The PDK used here is ASAP7 with modified .lib files: the timing, capacitance and power values were changed, while the .lef, .gds and wire RC files are unchanged. All results below are for the modified .lib, and differ from what the original PDK gives.

$ cat src/rtl/tt_sweep_pkg.sv
// Shared types and constants for the truth-table sweep tester.
// Holds the FSM encoding, counter widths and the golden table of F = !C && (!A || B).
package tt_sweep_pkg;

    localparam int IDX_W = 3;
    localparam int CNT_W = 4;
    localparam logic [7:0] DEFAULT_EXPECTED = 8'h45;

    typedef enum logic [1:0] {
        ST_IDLE   = 2'd0,
        ST_DRIVE  = 2'd1,
        ST_SAMPLE = 2'd2,
        ST_FIN    = 2'd3
    } state_t;

endpackage

$ cat src/rtl/popcount_8.sv
// Combinational population count of an 8-bit vector (result 0..8).
module popcount_8 (
    input  logic [7:0] din,
    output logic [3:0] count
);

    always_comb begin
        count = '0;
        for (int i = 0; i < 8; i++) begin
            count = count + {3'b000, din[i]};
        end
    end

endmodule

$ cat src/rtl/truth_table_sweep.sv
// Drives all eight {A,B,C} patterns into a 3-input gate, captures F per pattern
// and compares the captured table against EXPECTED.
module truth_table_sweep
    import tt_sweep_pkg::*;
#(
    parameter int unsigned SETTLE   = 1,  // hold cycles per pattern, 1..15
    parameter logic [7:0]  EXPECTED = DEFAULT_EXPECTED
) (
    input  logic       CLK,
    input  logic       RST,
    input  logic       START,
    input  logic       F,
    output logic       A,
    output logic       B,
    output logic       C,
    output logic       BUSY,
    output logic       DONE,
    output logic [7:0] TABLE,
    output logic       PASS,
    output logic [3:0] MISMATCH
);

    localparam logic [CNT_W-1:0] SETTLE_LAST = CNT_W'(SETTLE - 1);

    state_t           state;
    state_t           state_next;
    logic [IDX_W-1:0] idx;
    logic [CNT_W-1:0] settle_cnt;
    logic [3:0]       mismatch_now;
    logic             settle_done;
    logic             last_idx;

    assign settle_done = (settle_cnt == SETTLE_LAST);
    assign last_idx    = &idx;

    popcount_8 u_popcount (
        .din   (TABLE ^ EXPECTED),
        .count (mismatch_now)
    );

    // NOTE: sequential state uses non-blocking assignments so every register
    // samples the pre-edge values of the others, independent of block order.
    always_ff @(posedge CLK or posedge RST) begin
        if (RST) begin
            state <= ST_IDLE;
        end else begin
            state <= state_next;
        end
    end

    // NOTE: the default assignment ahead of the case keeps every path assigned,
    // so no latch is inferred for state_next.
    always_comb begin
        state_next = state;
        case (state)
            ST_IDLE:   if (START) state_next = ST_DRIVE;
            ST_DRIVE:  if (settle_done) state_next = ST_SAMPLE;
            ST_SAMPLE: state_next = last_idx ? ST_FIN : ST_DRIVE;
            ST_FIN:    state_next = ST_IDLE;
            default:   state_next = ST_IDLE;
        endcase
    end

    // NOTE: TABLE is a plain 8-bit register, not a memory, so it is cleared by
    // reset along with everything else and an aborted sweep leaves nothing behind.
    always_ff @(posedge CLK or posedge RST) begin
        if (RST) begin
            idx        <= '0;
            settle_cnt <= '0;
            {A, B, C}  <= 3'b000;
            BUSY       <= 1'b0;
            DONE       <= 1'b0;
            TABLE      <= '0;
            PASS       <= 1'b0;
            MISMATCH   <= '0;
        end else begin
            DONE <= 1'b0;
            case (state)
                ST_IDLE: begin
                    if (START) begin
                        TABLE      <= '0;
                        PASS       <= 1'b0;
                        MISMATCH   <= '0;
                        idx        <= '0;
                        settle_cnt <= '0;
                        {A, B, C}  <= 3'b000;
                        BUSY       <= 1'b1;
                    end
                end
                ST_DRIVE: begin
                    settle_cnt <= settle_done ? '0 : settle_cnt + 1'b1;
                end
                ST_SAMPLE: begin
                    TABLE[idx] <= F;
                    // idx parks at 7; only a new START returns it to 0
                    if (last_idx) begin
                        {A, B, C} <= 3'b000;
                    end else begin
                        idx       <= idx + 1'b1;
                        {A, B, C} <= idx + 1'b1;
                    end
                end
                ST_FIN: begin
                    DONE     <= 1'b1;
                    BUSY     <= 1'b0;
                    PASS     <= (TABLE == EXPECTED);
                    MISMATCH <= mismatch_now;
                end
                default: ;
            endcase
        end
    end

endmodule

$ cat config.mk
export PLATFORM = asap7
export DESIGN_NAME = truth_table_sweep
export DESIGN_NICKNAME = d
export VERILOG_FILES = /design/src/rtl/tt_sweep_pkg.sv /design/src/rtl/popcount_8.sv /design/src/rtl/truth_table_sweep.sv
export SDC_FILE = /design/constraint.sdc
export NUM_CORES = 1
export LEC_CHECK = 0
export CORE_MARGIN = 1
export CORE_UTILIZATION = 50
export CORNER = WC
export CTS_CLUSTER_SIZE = 10
export DETAILED_ROUTE_END_ITERATION = 16
export DONT_BUFFER_PORTS = 1
export GPL_ROUTABILITY_DRIVEN = 0
export PLACE_DENSITY_LB_ADDON = 0.15
export SLEW_MARGIN = 10
export SYNTH_ARGS = -nofsm -noshare
export SYNTH_HDL_FRONTEND = slang
export SYNTH_SLANG_ARGS = --single-unit
export WC_NLDM_LIB_FILES = /design/modified/asap7sc7p5t_AO_RVT_SS_nldm_211120.lib /design/modified/asap7sc7p5t_INVBUF_RVT_SS_nldm_220122.lib /design/modified/asap7sc7p5t_OA_RVT_SS_nldm_211120.lib /design/modified/asap7sc7p5t_SIMPLE_RVT_SS_nldm_211120.lib /design/modified/asap7sc7p5t_SEQ_RVT_SS_nldm_220123.lib
$ cat constraint.sdc
# times in ps, capacitances in fF
create_clock -name CLK -period 370 [get_ports CLK]
set_input_delay 18.5 -clock CLK [delete_from_list [all_inputs] [get_ports CLK]]
set_output_delay 18.5 -clock CLK [all_outputs]
set_load 0.5 [all_outputs]
$ cat asap7_excerpts/config.mk
# Excerpt of asap7/config.mk
# A value set with ?= is a default, which the design's own settings replace.
export DONT_USE_CELLS          = *x1p*_ASAP7* *xp*_ASAP7*
export DONT_USE_CELLS          += SDF* ICG*
export IO_PLACER_H             ?= M4
export IO_PLACER_V             ?= M5
export PLACE_DENSITY ?= 0.60
export MIN_ROUTING_LAYER       ?= M2
export MIN_CLK_ROUTING_LAYER   ?= M4
export MAX_ROUTING_LAYER       ?= M7
$ cat asap7_excerpts/tech.lef
# Excerpt of asap7/lef/asap7_tech_1x_201209.lef
LAYER M1
  TYPE ROUTING ;
  DIRECTION VERTICAL ;
  PITCH 0.036 ;
  WIDTH 0.018 ;
END M1
LAYER M2
  TYPE ROUTING ;
  DIRECTION HORIZONTAL ;
  WIDTH 0.018 ;
  PITCH 0.045 0.036 ;
END M2
LAYER M3
  TYPE ROUTING ;
  DIRECTION VERTICAL ;
  PITCH 0.036 ;
  WIDTH 0.018 ;
END M3
LAYER M4
  TYPE ROUTING ;
  DIRECTION HORIZONTAL ;
  PITCH 0.048 ;
  WIDTH 0.024 ;
END M4
LAYER M5
  TYPE ROUTING ;
  DIRECTION VERTICAL ;
  PITCH 0.048 ;
  WIDTH 0.024 ;
END M5
LAYER M6
  TYPE ROUTING ;
  DIRECTION HORIZONTAL ;
  PITCH 0.064 ;
  WIDTH 0.032 ;
END M6
LAYER M7
  TYPE ROUTING ;
  DIRECTION VERTICAL ;
  PITCH 0.064 ;
  WIDTH 0.032 ;
  TYPE ROUTING ;
  DIRECTION VERTICAL ;
END M7
# Excerpt of asap7/lef/asap7sc7p5t_28_R_1x_220121a.lef
SITE asap7sc7p5t
  CLASS CORE ;
  SIZE 0.054 BY 0.270 ;
END asap7sc7p5t
$ cat asap7_excerpts/setRC.tcl
# Excerpt of asap7/setRC.tcl
# Resistance in kohm and capacitance in fF, per um of wire. Final timing uses extracted values instead.
set_layer_rc -layer M2 -resistance 4.62311E-02 -capacitance 1.84542E-01
set_layer_rc -layer M3 -resistance 3.63251E-02 -capacitance 1.53955E-01
set_layer_rc -layer M4 -resistance 2.03083E-02 -capacitance 1.89434E-01
set_layer_rc -layer M5 -resistance 1.93005E-02 -capacitance 1.71593E-01
set_layer_rc -layer M6 -resistance 1.18619E-02 -capacitance 1.76146E-01
set_layer_rc -layer M7 -resistance 1.25311E-02 -capacitance 1.47030E-01
set_wire_rc -signal -resistance 3.23151E-02 -capacitance 1.73323E-01
set_wire_rc -clock -resistance 5.13971E-02 -capacitance 1.44549E-01
$ cat asap7_excerpts/modified/cells.lib
/* Modified .lib (not the original ASAP7 values) */
/* An excerpt, not the whole library; the values are the modified ones that the flow read. Cells:
   for some kinds of gate, the type with the most instances after synthesis (run 1). Some cells of
   the worst setup path after layout (run 1) are included. Delay tables are given for some arcs of
   that path, cut to the rows and columns near its slews and loads. Of an arc's conditions, only
   those that set its delay on the path are kept. The other tables are samples, cut to their first
   index points. All files have the units and conditions of the first. Other cells, attributes and
   tables are omitted. */
/* /design/modified/asap7sc7p5t_AO_RVT_SS_nldm_211120.lib (modified) */
library (asap7sc7p5t_AO_RVT_SS_nldm_211120) {
  delay_model : table_lookup;
  capacitive_load_unit (1,ff);
  leakage_power_unit : "1pW";
  time_unit : "1ps";
  voltage_unit : "1V";
  nom_voltage : 0.63;
  lu_table_template (delay_template_7x7_x1) {
    variable_1 : input_net_transition;
    variable_2 : total_output_net_capacitance;
  }
  power_lut_template (power_template_7x7_x1) {
    variable_1 : input_transition_time;
    variable_2 : total_output_net_capacitance;
  }
  cell (AO32x1_ASAP7_75t_R) {
    area : 0.11664;
    leakage_power () {
      value : 3205.32;
    }
    pin (Y) {
      direction : output;
      function : "(A1 * A2 * A3) + (B1 * B2)";
      timing () {
        related_pin : "A1";
        timing_sense : positive_unate;
        timing_type : combinational;
        cell_rise (delay_template_7x7_x1) {
          index_1 ("5, 10");
          index_2 ("0.72, 1.44");
          values ( \
            "18.4819, 21.8409", \
            "19.2593, 22.627" \
          );
        }
      }
      internal_power () {
        related_pin : "B2";
        when : "(!A1 * !A2 * !A3 * B1)";
        rise_power (power_template_7x7_x1) {
          index_1 ("5, 10");
          index_2 ("0.72, 1.44, 2.88");
          values ( \
            "0.162834, 0.167859, 0.172836", \
            "0.160059, 0.165292, 0.170311" \
          );
        }
      }
    }
    pin (A1) {
      direction : input;
      capacitance : 0.504336;
    }
    pin (A2) {
      direction : input;
      capacitance : 0.413482;
    }
    pin (A3) {
      direction : input;
      capacitance : 0.465646;
    }
    pin (B1) {
      direction : input;
      capacitance : 0.448623;
    }
    pin (B2) {
      direction : input;
      capacitance : 0.402942;
    }
  }
}
/* /design/modified/asap7sc7p5t_INVBUF_RVT_SS_nldm_220122.lib (modified) */
library (asap7sc7p5t_INVBUF_RVT_SS_nldm_211120) {
  lu_table_template (delay_template_7x7_x1) {
    variable_1 : input_net_transition;
    variable_2 : total_output_net_capacitance;
  }
  power_lut_template (power_template_7x7_x1) {
    variable_1 : input_transition_time;
    variable_2 : total_output_net_capacitance;
  }
  cell (BUFx2_ASAP7_75t_R) {
    area : 0.0729;
    leakage_power () {
      value : 2979.72;
    }
    pin (Y) {
      direction : output;
      function : "A";
      timing () {
        related_pin : "A";
        timing_sense : positive_unate;
        timing_type : combinational;
        cell_rise (delay_template_7x7_x1) {
          index_1 ("5, 10, 20");
          index_2 ("1.44, 2.88, 5.76");
          values ( \
            "13.4239, 16.3376, 21.651", \
            "14.4673, 17.3941, 22.6527", \
            "16.4433, 19.3437, 24.6619" \
          );
        }
      }
    }
    pin (A) {
      direction : input;
      capacitance : 0.41533;
    }
  }
  cell (INVx1_ASAP7_75t_R) {
    area : 0.04374;
    leakage_power () {
      value : 1180.95;
    }
    pin (Y) {
      direction : output;
      function : "!A";
      timing () {
        related_pin : "A";
        timing_sense : negative_unate;
        timing_type : combinational;
        cell_fall (delay_template_7x7_x1) {
          index_1 ("20, 40");
          index_2 ("0.72, 1.44");
          values ( \
            "6.79386, 8.80423", \
            "9.16108, 12.0021" \
          );
        }
      }
      internal_power () {
        related_pin : "A";
        rise_power (power_template_7x7_x1) {
          index_1 ("5, 10");
          index_2 ("0.72, 1.44");
          values ( \
            "0.118889, 0.120725", \
            "0.115491, 0.118107" \
          );
        }
      }
    }
    pin (A) {
      direction : input;
      capacitance : 0.625067;
    }
  }
}
/* /design/modified/asap7sc7p5t_OA_RVT_SS_nldm_211120.lib (modified) */
library (asap7sc7p5t_OA_RVT_SS_nldm_211120) {
  lu_table_template (delay_template_7x7_x1) {
    variable_1 : input_net_transition;
    variable_2 : total_output_net_capacitance;
  }
  cell (OA21x2_ASAP7_75t_R) {
    area : 0.10206;
    leakage_power () {
      value : 3419.08;
    }
    pin (Y) {
      direction : output;
      function : "(A1 * B) + (A2 * B)";
      timing () {
        related_pin : "A1";
        timing_sense : positive_unate;
        timing_type : combinational;
        cell_rise (delay_template_7x7_x1) {
          index_1 ("5, 10");
          index_2 ("1.44, 2.88, 5.76");
          values ( \
            "24.4598, 29.1596, 37.3625", \
            "25.7, 30.4063, 38.6119" \
          );
        }
      }
    }
    pin (A1) {
      direction : input;
      capacitance : 0.446314;
    }
    pin (A2) {
      direction : input;
      capacitance : 0.472344;
    }
    pin (B) {
      direction : input;
      capacitance : 0.462499;
    }
  }
}
/* /design/modified/asap7sc7p5t_SIMPLE_RVT_SS_nldm_211120.lib (modified) */
library (asap7sc7p5t_SIMPLE_RVT_SS_nldm_211120) {
  lu_table_template (delay_template_7x7_x1) {
    variable_1 : input_net_transition;
    variable_2 : total_output_net_capacitance;
  }
  cell (AND2x2_ASAP7_75t_R) {
    area : 0.08748;
    leakage_power () {
      value : 2529.48;
    }
    pin (Y) {
      direction : output;
      function : "(A * B)";
    }
    pin (A) {
      direction : input;
      capacitance : 0.335622;
    }
    pin (B) {
      direction : input;
      capacitance : 0.367791;
    }
  }
  cell (AND3x1_ASAP7_75t_R) {
    area : 0.08748;
    pin (Y) {
      direction : output;
      function : "(A * B * C)";
      timing () {
        related_pin : "B";
        timing_sense : positive_unate;
        timing_type : combinational;
        cell_rise (delay_template_7x7_x1) {
          index_1 ("20, 40, 80");
          index_2 ("0.72, 1.44, 2.88");
          values ( \
            "28.7683, 33.2918, 41.1881", \
            "32.401, 36.8999, 44.7837", \
            "38.2869, 42.9758, 51.0415" \
          );
        }
      }
    }
    pin (A) {
      direction : input;
      capacitance : 0.411501;
    }
    pin (B) {
      direction : input;
      capacitance : 0.38335;
    }
    pin (C) {
      direction : input;
      capacitance : 0.382757;
    }
  }
  cell (FAx1_ASAP7_75t_R) {
    area : 0.20412;
    leakage_power () {
      value : 4167.4;
    }
    pin (CON) {
      direction : output;
      function : "(!A * !B) + (!A * !CI) + (!B * !CI)";
      timing () {
        related_pin : "CI";
        timing_sense : negative_unate;
        timing_type : combinational;
        when : "(!A * B)";
        cell_rise (delay_template_7x7_x1) {
          index_1 ("5, 10, 20");
          index_2 ("1.44, 2.88");
          values ( \
            "24.6645, 36.8887", \
            "25.6256, 37.8772", \
            "27.4142, 39.7272" \
          );
        }
      }
    }
    pin (SN) {
      direction : output;
      function : "(A * B * !CI) + (A * !B * CI) + (!A * B * CI) + (!A * !B * !CI)";
    }
    pin (A) {
      direction : input;
      capacitance : 1.41239;
    }
    pin (B) {
      direction : input;
      capacitance : 1.54541;
    }
    pin (CI) {
      direction : input;
      capacitance : 1.17272;
    }
  }
  cell (NAND2x1_ASAP7_75t_R) {
    area : 0.08748;
    leakage_power () {
      value : 1682.83;
    }
    pin (Y) {
      direction : output;
      function : "(!A) + (!B)";
      timing () {
        related_pin : "A";
        timing_sense : negative_unate;
        timing_type : combinational;
        cell_rise (delay_template_7x7_x1) {
          index_1 ("5, 10");
          index_2 ("0.72, 1.44");
          values ( \
            "9.05772, 11.9298", \
            "10.0526, 12.9494" \
          );
        }
      }
    }
    pin (A) {
      direction : input;
      capacitance : 0.739919;
    }
    pin (B) {
      direction : input;
      capacitance : 0.739555;
    }
  }
  cell (NOR2x1_ASAP7_75t_R) {
    area : 0.08748;
    leakage_power () {
      value : 3002.62;
    }
    pin (Y) {
      direction : output;
      function : "(!A * !B)";
      timing () {
        related_pin : "A";
        timing_sense : negative_unate;
        timing_type : combinational;
        cell_rise (delay_template_7x7_x1) {
          index_1 ("5, 10, 20");
          index_2 ("0.72, 1.44");
          values ( \
            "8.22737, 10.9709", \
            "9.19031, 11.9542", \
            "10.8573, 13.6419" \
          );
        }
      }
    }
    pin (A) {
      direction : input;
      capacitance : 1.01542;
    }
    pin (B) {
      direction : input;
      capacitance : 1.03211;
    }
  }
  cell (OR3x1_ASAP7_75t_R) {
    area : 0.08748;
    leakage_power () {
      value : 1658.4;
    }
    pin (Y) {
      direction : output;
      function : "(A) + (B) + (C)";
      timing () {
        related_pin : "B";
        timing_sense : positive_unate;
        timing_type : combinational;
        cell_rise (delay_template_7x7_x1) {
          index_1 ("10, 20");
          index_2 ("0.72, 1.44");
          values ( \
            "19.7662, 24.242", \
            "22.9391, 27.4045" \
          );
        }
      }
    }
    pin (A) {
      direction : input;
      capacitance : 0.598605;
    }
    pin (B) {
      direction : input;
      capacitance : 0.556884;
    }
    pin (C) {
      direction : input;
      capacitance : 0.557452;
    }
  }
  cell (TIEHIx1_ASAP7_75t_R) {
    area : 0.04374;
    leakage_power () {
      value : 1.30908;
    }
    pin (H) {
      direction : output;
      function : "1";
    }
  }
  cell (XOR2x2_ASAP7_75t_R) {
    area : 0.16038;
    leakage_power () {
      value : 5628.52;
    }
    pin (Y) {
      direction : output;
      function : "(A * !B) + (!A * B)";
      timing () {
        related_pin : "B";
        timing_sense : positive_unate;
        timing_type : combinational;
        when : "!A";
        cell_fall (delay_template_7x7_x1) {
          index_1 ("20, 40");
          index_2 ("1.44, 2.88, 5.76");
          values ( \
            "30.2163, 34.058, 40.2684", \
            "33.6846, 37.5361, 43.7443" \
          );
        }
      }
    }
    pin (A) {
      direction : input;
      capacitance : 0.703222;
    }
    pin (B) {
      direction : input;
      capacitance : 0.747959;
    }
  }
}
/* /design/modified/asap7sc7p5t_SEQ_RVT_SS_nldm_220123.lib (modified) */
library (asap7sc7p5t_SEQ_RVT_SS_nldm_220123) {
  lu_table_template (delay_template_7x7) {
    variable_1 : input_net_transition;
    variable_2 : total_output_net_capacitance;
  }
  power_lut_template (passive_power_template_7x1) {
    variable_1 : input_transition_time;
  }
  cell (DFFASRHQNx1_ASAP7_75t_R) {
    area : 0.37908;
    leakage_power () {
      value : 5165.66;
    }
    pin (QN) {
      direction : output;
      function : "IQN";
      timing () {
        related_pin : "CLK";
        timing_sense : non_unate;
        timing_type : rising_edge;
        cell_fall (delay_template_7x7) {
          index_1 ("20, 40");
          index_2 ("0.72, 1.44, 2.88");
          values ( \
            "60.9741, 67.6131, 77.6974", \
            "65.8769, 72.5151, 82.6064" \
          );
        }
      }
    }
    pin (CLK) {
      direction : input;
      capacitance : 0.433982;
      internal_power () {
        when : "(!D * !RESETN * !SETN * !QN)";
        rise_power (passive_power_template_7x1) {
          index_1 ("5, 10");
          values ( \
            "0.343874, 0.341328" \
          );
        }
      }
    }
    pin (D) {
      direction : input;
      capacitance : 0.527811;
    }
    pin (RESETN) {
      direction : input;
      capacitance : 0.704025;
    }
    pin (SETN) {
      direction : input;
      capacitance : 1.02641;
    }
    ff (IQN,IQNN) {
      clear : "!SETN";
      clocked_on : "CLK";
      next_state : "!D";
      preset : "!RESETN";
    }
  }
}
The following results are with the modified .lib, not the original.
* Cells and area after synthesis (run 1), for the excerpt's cell types *
cells by type
  cell type         number  area (um^2)
  INVx1             32      1.400
  DFFASRHQNx1       27      10.235
  AO32x1            8       0.933
  OA21x2            7       0.714
  AND2x2            7       0.612
  AND3x1            7       0.612
  NOR2x1            7       0.612
  OR3x1             7       0.612
  BUFx2             6       0.437
  NAND2x1           5       0.437
  FAx1              4       0.816
  XOR2x2            4       0.642
  TIEHIx1           1       0.044
  other types (18)  40      4.855
  all cells         162     22.964

* Worst setup path after layout (run 1), arc by arc *
Loads are pin plus wire capacitance. Wire resistance can move a delay away from a plain table lookup.

launch
  kind = register to register
  launch clock arrival = 38.8 ps

arc by arc
  cell type    arc      transitions  wire delay to the input (ps)  input transition (ps)  fanout  output load (fF)  cell delay (ps)  arrival at the output (ps)
  DFFASRHQNx1  CLK->QN  rise->fall   0.0                           36.1                   2       1.41              71.2             110.0
  XOR2x2       B->Y     fall->fall   0.2                           31.3                   1       1.42              32.1             142.2
  FAx1         CI->CON  fall->rise   0.1                           12.8                   3       2.18              32.4             174.8
  FAx1         CON->SN  rise->fall   0.0                           62.4                   1       0.69              18.6             193.4
  INVx1        A->Y     fall->rise   0.1                           26.6                   1       1.22              10.5             204.0
  FAx1         CI->SN   rise->rise   0.1                           12.8                   1       0.75              35.3             239.4
  INVx1        A->Y     rise->fall   0.1                           38.0                   1       1.38              11.4             250.8
  FAx1         CI->CON  fall->rise   0.1                           11.9                   3       1.74              28.5             279.4
  AND3x1       B->Y     rise->rise   0.1                           54.0                   1       0.49              33.0             312.5
  AND4x1       D->Y     rise->rise   0.0                           13.5                   1       0.74              34.9             347.4
  OR3x1        B->Y     rise->rise   0.1                           18.2                   1       0.69              22.2             369.6

end of the path
  arrival = 369.7 ps
  required time = 391.8 ps
  slack = 22.0 ps

The following results are with the modified .lib, not the original.
==> impl_metrics.yaml, run 1 <==
sta:
  fmax_ghz: 2.87
  period_share: 0.940
  slew_headroom: 0.425
  setup_violations: 0
  rsz0062_at_grt: "false"
  hold-worst-slack_ps: 3.70
  slew_violations: 0
  skew_ps: 4.78
  timing.setup.tns_ps: 0
  worst_pin_slew_ps: 184
  finalHoldViolations: 0
  period_needed_ps: 348
pwr:
  total_power_mw: 0.287
  power.density_nw_per_um2: 11300
  ir_drop_uv: 1950
  p_leak_nw: 361
global_route:
  grt-ovfl-total: 0
  first_global_vias: 1464
  grt_max_degree: 28
  grt.total_usage: 0.0690
  grt_pass1_wl_um: 684
layout:
  n_fill_cell: 253
  final_nets: 201
  drive_above_1_share: 0.224
  diodes: 0
  fin_area_sq_um: 25.4
  area_growth_pct: 10.8
  final_cells: 240
placement:
  placed_cell_area_sq_um: 24.8
  io_buffers: 0
  place_inst: 232
  dpl.hpwl_um: 312
clock_tree:
  cts_inserted_buffers: 3
  cts_sinks: 27
  cts_setup_buffers: 0
  clock_latency_ps: 40
  cts_tree: "done"
  ctsHoldBuffers: 4
  clk_pin_slew_ps: 37
  cts_resized: 0
  clockRootBuffer: "BUFx2"
  h-tree-depth: 1
  clock_path_buffers: 2
yosys:
  synth.avg_cell_area_sq_um: 0.142
  ys_ff_latch: 27
  yosysWarnings: 1
  synth_area_sq_um: 23.0
  synth_cell_types: 31
  syn_inst: 162
  synth_seq_area_share: 0.446
worst_setup_path:
  crit_start: "TABLE[1]$_DFFE_PP0P_"
  crit_required_ps: 392
  slowest_delay_ps: 71
  crit_path_end: "MISMATCH[3]$_DFFE_PP0P_"
  reg2reg_depth: 9
  slowest_stage: "DFFASRHQNx1"
  reg2reg_from: "TABLE[1]$_DFFE_PP0P_"
  worst_path_most_repeated_cell: "FAx1"
  timing.critical_path.to_type: "register"
  r2r_end: "MISMATCH[3]$_DFFE_PP0P_"
  r2r_setup_slack_ps: 22
  worstSetupStartpointType: "register"
  worst-setup-path-type: "register to register"
  critPathMaxFanout: 3
  arrival_ps: 370
  crit_chain: "XOR2x2, FAx1, INVx1, FAx1, INVx1, FAx1, AND3x1, AND4x1, OR3x1"
run:
  cap_violations: 0
detailed_routing:
  wl_um: 411
  drtPass1Iterations: 2
  ant_nets: 0
  routed_via_density: 6.36
  wire_per_inst_um: 1.71
  drc: 0
  first_iter_violations: 14
  vias: 1526
floorplan:
  die_w_um: 8.78
  fp-row-count: 24
  initial_core_util: 0.525
  die-area_sq_um: 77.0
  ios: 22
  die_h_um: 8.78
  core_sq_um: 43.7
outcome:
  status: "completed"
hold_path:
  hold_path.class: "primary input to register"
[cells by family after synthesis]
logic type,Yosys count,share of synthesized area
XOR/XNOR,5,0.0349
flip-flops,27,0.446
other,1,0.00190
adder cells (fa/ha/maj),4,0.0356
buffers and inverters,42,0.113
AND/OR/NAND/NOR,50,0.210
AO/OA/AOI/OAI,33,0.159
[layer usage]
| metal | GRT usage | vias up | wire length [um] |
|---|---|---|---|
| M2 | 0.144 | 867 | 144 |
| M5 | 0.0180 | 0 | 10 |
| M6 | 0 | 0 | 0 |
| M4 | 0.0214 | 14 | 37 |
| M1 | - | 566 | - |
| M7 | 0 | - | 0 |
| M3 | 0.150 | 79 | 219 |
[placed cells by master (no fill, tap or decap), types with 2 or more instances in the layout]
| cell type | instances |
|---|---|
| OR5x2 | 2 |
| AO32x1 | 8 |
| OA211x2 | 3 |
| NOR2x1 | 7 |
| OR3x1 | 7 |
| OR4x1 | 4 |
| OAI21x1 | 5 |
| OA21x2 | 7 |
| AND3x1 | 7 |
| BUFx3 | 5 |
| AND2x2 | 7 |
| DFFASRHQNx1 | 27 |
| FAx1 | 4 |
| AO21x1 | 6 |
| AND4x1 | 6 |
| NAND2x1 | 5 |
| XOR2x2 | 4 |
| AND2x4 | 2 |
| BUFx2 | 7 |
| INVx1 | 32 |
| TIEHIx1 | 27 |
[through the flow]
| step | setup slack, ps | utilization |
|---|---|---|
| after floorplan | 29.9 | - |
| after global placement | 38.9 | 0.568 |
| after detailed placement | 22.7 | 0.568 |
| after CTS | 21.0 | 0.582 |
| after global routing | 5.96 | 0.582 |
| final | 22.0 | 0.582 |
[cell type report]
| type | count | area [sq um] | area share |
|---|---|---|---|
| Clock buffer | 4 | 0.321 | 0.0126 |
| Inverter | 33 | 1.49 | 0.0585 |
| Multi-Input combinational cell | 92 | 10.1 | 0.397 |
| Sequential cell | 27 | 10.2 | 0.402 |
| Tap cell | 48 | 1.40 | 0.0550 |
| Tie cell | 27 | 1.18 | 0.0464 |
| Timing Repair Buffer | 9 | 0.729 | 0.0287 |
[synthesized netlist by cell type (all sizes together)]
cell | n | area [sq um]
TIEHI | 1 | 0.0437
AOI21 | 1 | 0.117
OA21 | 7 | 0.714
DFFASRHQN | 27 | 10.2
AND4 | 6 | 0.612
OR5 | 2 | 0.262
OR3 | 7 | 0.612
NOR2 | 8 | 0.758
AO21 | 6 | 0.525
AND3 | 7 | 0.612
OAI22 | 1 | 0.146
BUF | 9 | 1.11
XNOR2 | 1 | 0.160
AO221 | 1 | 0.146
OA211 | 3 | 0.350
NAND2 | 5 | 0.437
XOR2 | 4 | 0.642
OR2 | 1 | 0.0875
OR4 | 4 | 0.408
AO32 | 8 | 0.933
INV | 33 | 1.49
AND2 | 9 | 0.904
OA22 | 1 | 0.146
AND5 | 1 | 0.117
FA | 4 | 0.816
OAI21 | 5 | 0.583
[worst max-delay path: cells and delay by family, from the launching register on]
| family | cells | cell delay, ps |
|---|---|---|
| xor+xnor | 1 | 32 |
| fa+ha+maj | 3 | 115 |
| flops | 1 | 71 |
| buf+inv | 2 | 22 |
| simple gates | 3 | 90 |
[flip-flops by register name, summed over array words and instances, names as in the netlist]
register / cells
BUSY: 1
B: 1
MISMATCH: 4
state: 2
TABLE: 8
DONE: 1
settle_cnt: 4
A: 1
idx: 3
PASS: 1
C: 1
[report_power, final]
part,internal (mW),switching (mW),total [mW]
sequential,0.113,0.0178,0.131
combinational,0.0670,0.0498,0.117
clock,0.0200,0.0188,0.0388
total,0.200,0.0864,0.287
[worst min-delay path by stage]
stage | startpoint | endpoint | slack, ps | cells after the start
floorplan | START | state[0]$_DFFE_PP0P_ | 29 | 2
global placement | F | TABLE[0]$_DFFE_PP0P_ | 20 | 2
detailed placement | F | TABLE[0]$_DFFE_PP0P_ | 22 | 2
CTS | START | state[0]$_DFFE_PP0P_ | 2 | 3
global route | START | state[0]$_DFFE_PP0P_ | 3 | 3
finish | START | state[0]$_DFFE_PP0P_ | 4 | 3
Power figures use the tool's default switching activity.
==> run 2, diff against run 1 <==
--- a/config.mk
+++ b/config.mk
@@ -5,8 +5,11 @@
 export SDC_FILE = /design/constraint.sdc
 export NUM_CORES = 1
 export LEC_CHECK = 0
+export ABC_AREA = 1
+export CELL_PAD_IN_SITES_DETAIL_PLACEMENT = 2
+export CELL_PAD_IN_SITES_GLOBAL_PLACEMENT = 2
 export CORE_MARGIN = 1
-export CORE_UTILIZATION = 50
+export CORE_UTILIZATION = 41
 export CORNER = WC
 export CTS_CLUSTER_SIZE = 10
 export DETAILED_ROUTE_END_ITERATION = 16
The following results are with the modified .lib, not the original.
==> run 2 against run 1 <==
Compared with the run above: synthesized cell count up 15%; final cell count up 16%; combinational power up 68%; first-iteration DRC count up 14%; maximum frequency down 0.63%; highest routed layer unchanged; critical path depth up 3.
==> impl_metrics.yaml, run 2 <==
outcome:
  status: "completed"
placement:
  dpl.hpwl_um: 366
  place_inst: 266
  placed_cell_area_sq_um: 27.3
  io_buffers: 0
worst_setup_path:
  critPathMaxFanout: 3
  timing.critical_path.to_type: "register"
  arrival_ps: 371
  crit_required_ps: 391
  worstSetupStartpointType: "register"
  reg2reg_from: "TABLE[1]$_DFFE_PP0P_"
  crit_start: "TABLE[1]$_DFFE_PP0P_"
  worst-setup-path-type: "register to register"
floorplan:
  fp-row-count: 28
  die-area_sq_um: 96.1
  initial_core_util: 0.425
  ios: 22
  die_w_um: 9.80
  core_sq_um: 58.8
  die_h_um: 9.80
clock_tree:
  clock_path_buffers: 2
  clockRootBuffer: "BUFx2"
  clock_latency_ps: 41
  cts_resized: 0
  cts_sinks: 27
  cts_tree: "done"
  clk_pin_slew_ps: 40
  h-tree-depth: 1
  cts_inserted_buffers: 3
sta:
  worst_pin_slew_ps: 185
  timing.setup.tns_ps: 0
  period_needed_ps: 350
  slew_headroom: 0.422
  finalHoldViolations: 0
  hold-worst-slack_ps: 1.76
  period_share: 0.946
  setup_violations: 0
  rsz0062_at_grt: "false"
  slew_violations: 0
  skew_ps: 5.05
  fmax_ghz: 2.86
layout:
  drive_above_1_share: 0.171
  final_nets: 231
  final_common_cell: "INVx1"
  fin_area_sq_um: 28.2
  reg_top3: "TABLE (8), MISMATCH (4), settle_cnt (4)"
  area_growth_pct: 12.8
  n_fill_cell: 393
  ff_latch_area_sq_um: 10.2
  largest_register_ffs: 8
  diodes: 0
  final_cells: 278
  multi_input_area_sq_um: 11.8
  mostFrequentLayoutCells: "INVx1 (40), DFFASRHQNx1 (27), TIEHIx1 (27), NAND2x1 (27), NOR2x1 (20)"
  largest-register: "TABLE"
detailed_routing:
  routed_via_density: 5.35
  ant_nets: 0
  vias: 1486
  drtPass1Iterations: 3
  wire_per_inst_um: 1.59
  first_iter_violations: 16
  drc: 0
  wl_um: 443
yosys:
  synth_cell_types: 29
  synth_top_area_share: 0.410
  ys_ff_latch: 27
  yosysWarnings: 1
  async_reset_ff_frac: 1.00
  synth_area_sq_um: 25.0
  synth.most_common_cell: "INVx1"
  synth_seq_area_share: 0.410
  yosysTopAreaCell: "DFFASRHQNx1"
  synthTopCellsByCount: "INVx1 (40), DFFASRHQNx1 (27), NAND2x1 (27)"
  ys_top_cells_by_area: "DFFASRHQNx1 (41%), NAND2x1 (9.5%), INVx1 (7.0%)"
  synth.avg_cell_area_sq_um: 0.134
  syn_inst: 186
  synth_flop_cell: "DFFASRHQNx1"
global_route:
  grt-ovfl-total: 0
  grt_pass1_wl_um: 734
  first_global_vias: 1568
  grt.total_usage: 0.0589
  grt_max_degree: 28
hold_path:
  hold_path.class: "primary input to asynchronous set/reset pin"
pwr:
  total_power_mw: 0.379
  p_int_mw: 0.241
  power.switching_mw: 0.138
  p_comb_frac: 0.517
  power.density_nw_per_um2: 13500
  p_leak_nw: 426
  p_seq_frac: 0.394
  swShare: 0.364
  ir_drop_uv: 2270
  clkPwrFrac: 0.088
run:
  cap_violations: 0
[run 2: changes by cell type in the layout (fill, tap and decap cells not counted), sizes merged, moves of 4 or more]
cell   change
INV       +14
AND3       -4
AO21       +6
OR4        -4
NAND3      +7
AND4       -6
NOR2      +16
AO32       -7
NAND2     +24
AOI21      +9
OR3        -6
OA21       -6
AND2       -6
[run 2: worst paths after layout]
| check | endpoint | slack (ps) | depth (start not counted) |
|---|---|---|---|
| worst min-delay path | MISMATCH[1]$_DFFE_PP0P_ | 2 | 1 |
| worst min register to register | MISMATCH[2]$_DFFE_PP0P_ | 58 | 3 |
| max in group asynchronous | B$_DFFE_PP0P_ | 329 | 1 |
| min in group CLK | TABLE[0]$_DFFE_PP0P_ | 6 | 4 |
| worst max-delay path | MISMATCH[2]$_DFFE_PP0P_ | 20 | 12 |
| worst max register to register | MISMATCH[2]$_DFFE_PP0P_ | 20 | 12 |
[run 2: power groups by stage]
stage	Clock [mW]	Sequential (mW)	Combinational (mW)
global route	0.0356	0.151	0.206
detailed placement	0	0.152	0.185
CTS	0.0343	0.150	0.191
finish	0.0335	0.149	0.196
global placement	0	0.152	0.181
floorplan	0	0.142	0.197
[run 2: layer usage]
layer	wire, um	track usage	vias to the layer above
M1	-	-	592
M2	161	0.110	848
M3	250	0.138	35
M4	22	0.0226	11
M5	9	0.0114	0
M6	0	0	0
M7	0	0	-
[run 2: cell families after synthesis]
| logic type | after synthesis | share of synthesized area |
|---|---|---|
| XOR/XNOR | 1 | 0.00643 |
| flip-flops | 27 | 0.410 |
| AND/OR/NAND/NOR | 69 | 0.290 |
| buffers and inverters | 51 | 0.114 |
| other | 1 | 0.00175 |
| adder cells (fa/ha/maj) | 4 | 0.0327 |
| AO/OA/AOI/OAI | 33 | 0.145 |
[run 2: repair_timing]
item                       in CTS  in global routing
setup endpoints to repair       0                  1
hold buffers                    6                  0
setup buffers                   0                  2
hold endpoints to repair       10                  0
[run 2: worst max-delay path, stage by stage (launching register included)]
cell	delay, ps
DFFASRHQNx1	71
XOR2x2	32
FAx1	58
INVx1	11
FAx1	39
INVx1	12
FAx1	27
INVx1	13
FAx1	27
INVx1	12
AOI21x1	11
AOI22x1	9
INVx1	7
[run 2: cell type report]
type / count / share of cell area
repair buffers: 11 / 0.0311
clock buffers: 3 / 0.00777
tie cells: 27 / 0.0419
inverters: 46 / 0.0756
flip-flops and latches: 27 / 0.364
well taps: 56 / 0.0580
multi-input cells: 107 / 0.420
clock inverters: 1 / 0.00207
[run 2: metrics by stage]
stage	setup slack, ps	util
after CTS	4.57	0.476
after global placement	26.5	0.464
after global routing	3.44	0.479
after detailed placement	9.66	0.464
after floorplan	20.5	-
final	19.8	0.479
==> run 3, diff against run 2 <==
--- a/config.mk
+++ b/config.mk
@@ -6,10 +6,10 @@
 export NUM_CORES = 1
 export LEC_CHECK = 0
 export ABC_AREA = 1
-export CELL_PAD_IN_SITES_DETAIL_PLACEMENT = 2
-export CELL_PAD_IN_SITES_GLOBAL_PLACEMENT = 2
+export CELL_PAD_IN_SITES_DETAIL_PLACEMENT = 1
+export CELL_PAD_IN_SITES_GLOBAL_PLACEMENT = 1
 export CORE_MARGIN = 1
-export CORE_UTILIZATION = 41
+export CORE_UTILIZATION = 50
 export CORNER = WC
 export CTS_CLUSTER_SIZE = 10
 export DETAILED_ROUTE_END_ITERATION = 16
The following results are with the modified .lib, not the original.
==> run 3 against run 2 <==
Compared with the run above: first-iteration DRC count grew 31%; die area shrank 14%; core utilization grew 12 points; combinational power is essentially flat; non-clock buffer count grew 3; flip-flop and latch count is the same; final area grew 0.26%; via count grew 1.7%.
==> impl_metrics.yaml, run 3 (synthesis results as in run 2) <==
outcome:
  status: "completed"
floorplan:
  fp-row-count: 25
  initial_core_util: 0.527
  die-area_sq_um: 82.2
  ios: 22
  die_h_um: 9.07
  core_sq_um: 47.4
  die_w_um: 9.07
global_route:
  grt.total_usage: 0.0693
  grt_max_degree: 28
  grt_use_m3: 0.162
  grt_util_m2: 0.140
  first_global_vias: 1557
  busiest_layer: "M3"
  grt_pass1_wl_um: 711
  grtUsagem4: 0.0176
  grt-ovfl-total: 0
placement:
  dpl.hpwl_um: 351
  dpl_worst_slack_ps: 12.3
  io_buffers: 0
  place_inst: 260
layout:
  final_nets: 234
  final_cells: 275
  ff_latch_area_sq_um: 10.2
  multi_input_area_sq_um: 11.8
  reg_top3: "TABLE (8), MISMATCH (4), settle_cnt (4)"
  drive_above_1_share: 0.182
  diodes: 0
  area_growth_pct: 13.1
  mostFrequentLayoutCells: "INVx1 (40), DFFASRHQNx1 (27), TIEHIx1 (27), NAND2x1 (27), NOR2x1 (20)"
  final_common_cell: "INVx1"
  largest-register: "TABLE"
  n_fill_cell: 381
  largest_register_ffs: 8
sta:
  slew_headroom: 0.439
  skew_ps: 5.31
  finalHoldViolations: 0
  period_needed_ps: 353
  worst_pin_slew_ps: 180
  period_share: 0.954
  timing.setup.tns_ps: 0
  hold-worst-slack_ps: 1.21
  fmax_ghz: 2.83
  rsz0062_at_grt: "false"
  final.setup.worst_slack_ps: 17.0
  setup_violations: 0
  slew_violations: 0
pwr:
  p_int_mw: 0.242
  swShare: 0.362
  total_power_mw: 0.380
  p_leak_nw: 437
  clkPwrFrac: 0.088
  ir_drop_uv: 2560
  p_seq_frac: 0.395
  power.density_nw_per_um2: 13500
  p_comb_frac: 0.518
  power.switching_mw: 0.138
detailed_routing:
  m2_length_um: 152
  drtPass1Iterations: 2
  wl_m3_um: 235
  first_iter_violations: 21
  wire_per_inst_um: 1.55
  routed_via_density: 5.49
  route.m4.wl_um: 30
  ant_nets: 0
  drc: 0
  vias: 1511
  wl_um: 425
worst_setup_path:
  worstSetupStartpointType: "register"
  r2r_setup_slack_ps: 17
  worst-setup-path-type: "register to register"
  timing.critical_path.to_type: "register"
  crit_required_ps: 394
  arrival_ps: 377
  critPathMaxFanout: 4
clock_tree:
  clock_path_buffers: 2
  clockRootBuffer: "BUFx2"
  clock_latency_ps: 41
  h-tree-depth: 1
  cts_inserted_buffers: 3
  cts_sinks: 27
  clk_pin_slew_ps: 40
  cts_tree: "done"
hold_path:
  hold_path.class: "primary input to asynchronous set/reset pin"
run:
  cap_violations: 0
run 3: cell count changes in the layout (fill, tap and decap cells not counted):
cell   change
BUFx3      +2
BUFx2      +1
run 3: area by class of cell:
type / count / share of cell area
Timing Repair Buffer: 14 / 0.0398
Tap cell: 50 / 0.0517
Sequential cell: 27 / 0.363
Inverter: 46 / 0.0754
Clock inverter: 1 / 0.00207
Clock buffer: 3 / 0.00775
Tie cell: 27 / 0.0418
Multi-Input combinational cell: 107 / 0.419
run 3: metal layers:
layer | vias up | share of wire
M7 | - | 0
M6 | 0 | 0
M5 | 0 | 0.016
M4 | 12 | 0.071
M3 | 49 | 0.55
M2 | 852 | 0.36
M1 | 598 | -
run 3: timing repair:
item	CTS	global route
gates resized for setup	0	0
endpoints found under the hold margin	12	0
hold buffers	7	0
setup buffers	0	4
endpoints found under the setup margin	0	1
run 3: through the flow:
stage	instance area, sq um	utilization
floorplan	26.1	-
global placement	27.1	0.572
detailed placement	27.1	0.572
CTS	27.9	0.588
global route	28.2	0.596
finish	28.2	0.596
run 3: path summary, 6_finish.rpt:
kind,start,to,cells past startpoint
worst max-delay path,TABLE[0]$_DFFE_PP0P_,MISMATCH[2]$_DFFE_PP0P_,12
worst min-delay path,RST,BUSY$_DFFE_PP0P_,1
worst max register to register,TABLE[0]$_DFFE_PP0P_,MISMATCH[2]$_DFFE_PP0P_,12
worst min register to register,MISMATCH[2]$_DFFE_PP0P_,MISMATCH[2]$_DFFE_PP0P_,3
max in group asynchronous,RST,TABLE[1]$_DFFE_PP0P_,1
min in group CLK,F,TABLE[0]$_DFFE_PP0P_,4
run 3: worst max-delay path: stages (launching register included):
cell,delay [ps]
DFFASRHQNx1,71
XOR2x2,33
FAx1,70
INVx1,12
FAx1,41
INVx1,11
FAx1,20
INVx1,14
FAx1,19
BUFx3,17
NAND3x1,13
AOI22x1,11
INVx1,6
run 3: power groups by stage:
stage | clock network [mW] | logic, mW | registers (mW)
2_1_floorplan | 0 | 0.197 | 0.142
3_3_place_gp | 0 | 0.180 | 0.152
3_5_place_dp | 0 | 0.184 | 0.153
4_1_cts | 0.0339 | 0.189 | 0.150
5_1_grt | 0.0355 | 0.207 | 0.151
6_report | 0.0333 | 0.197 | 0.150
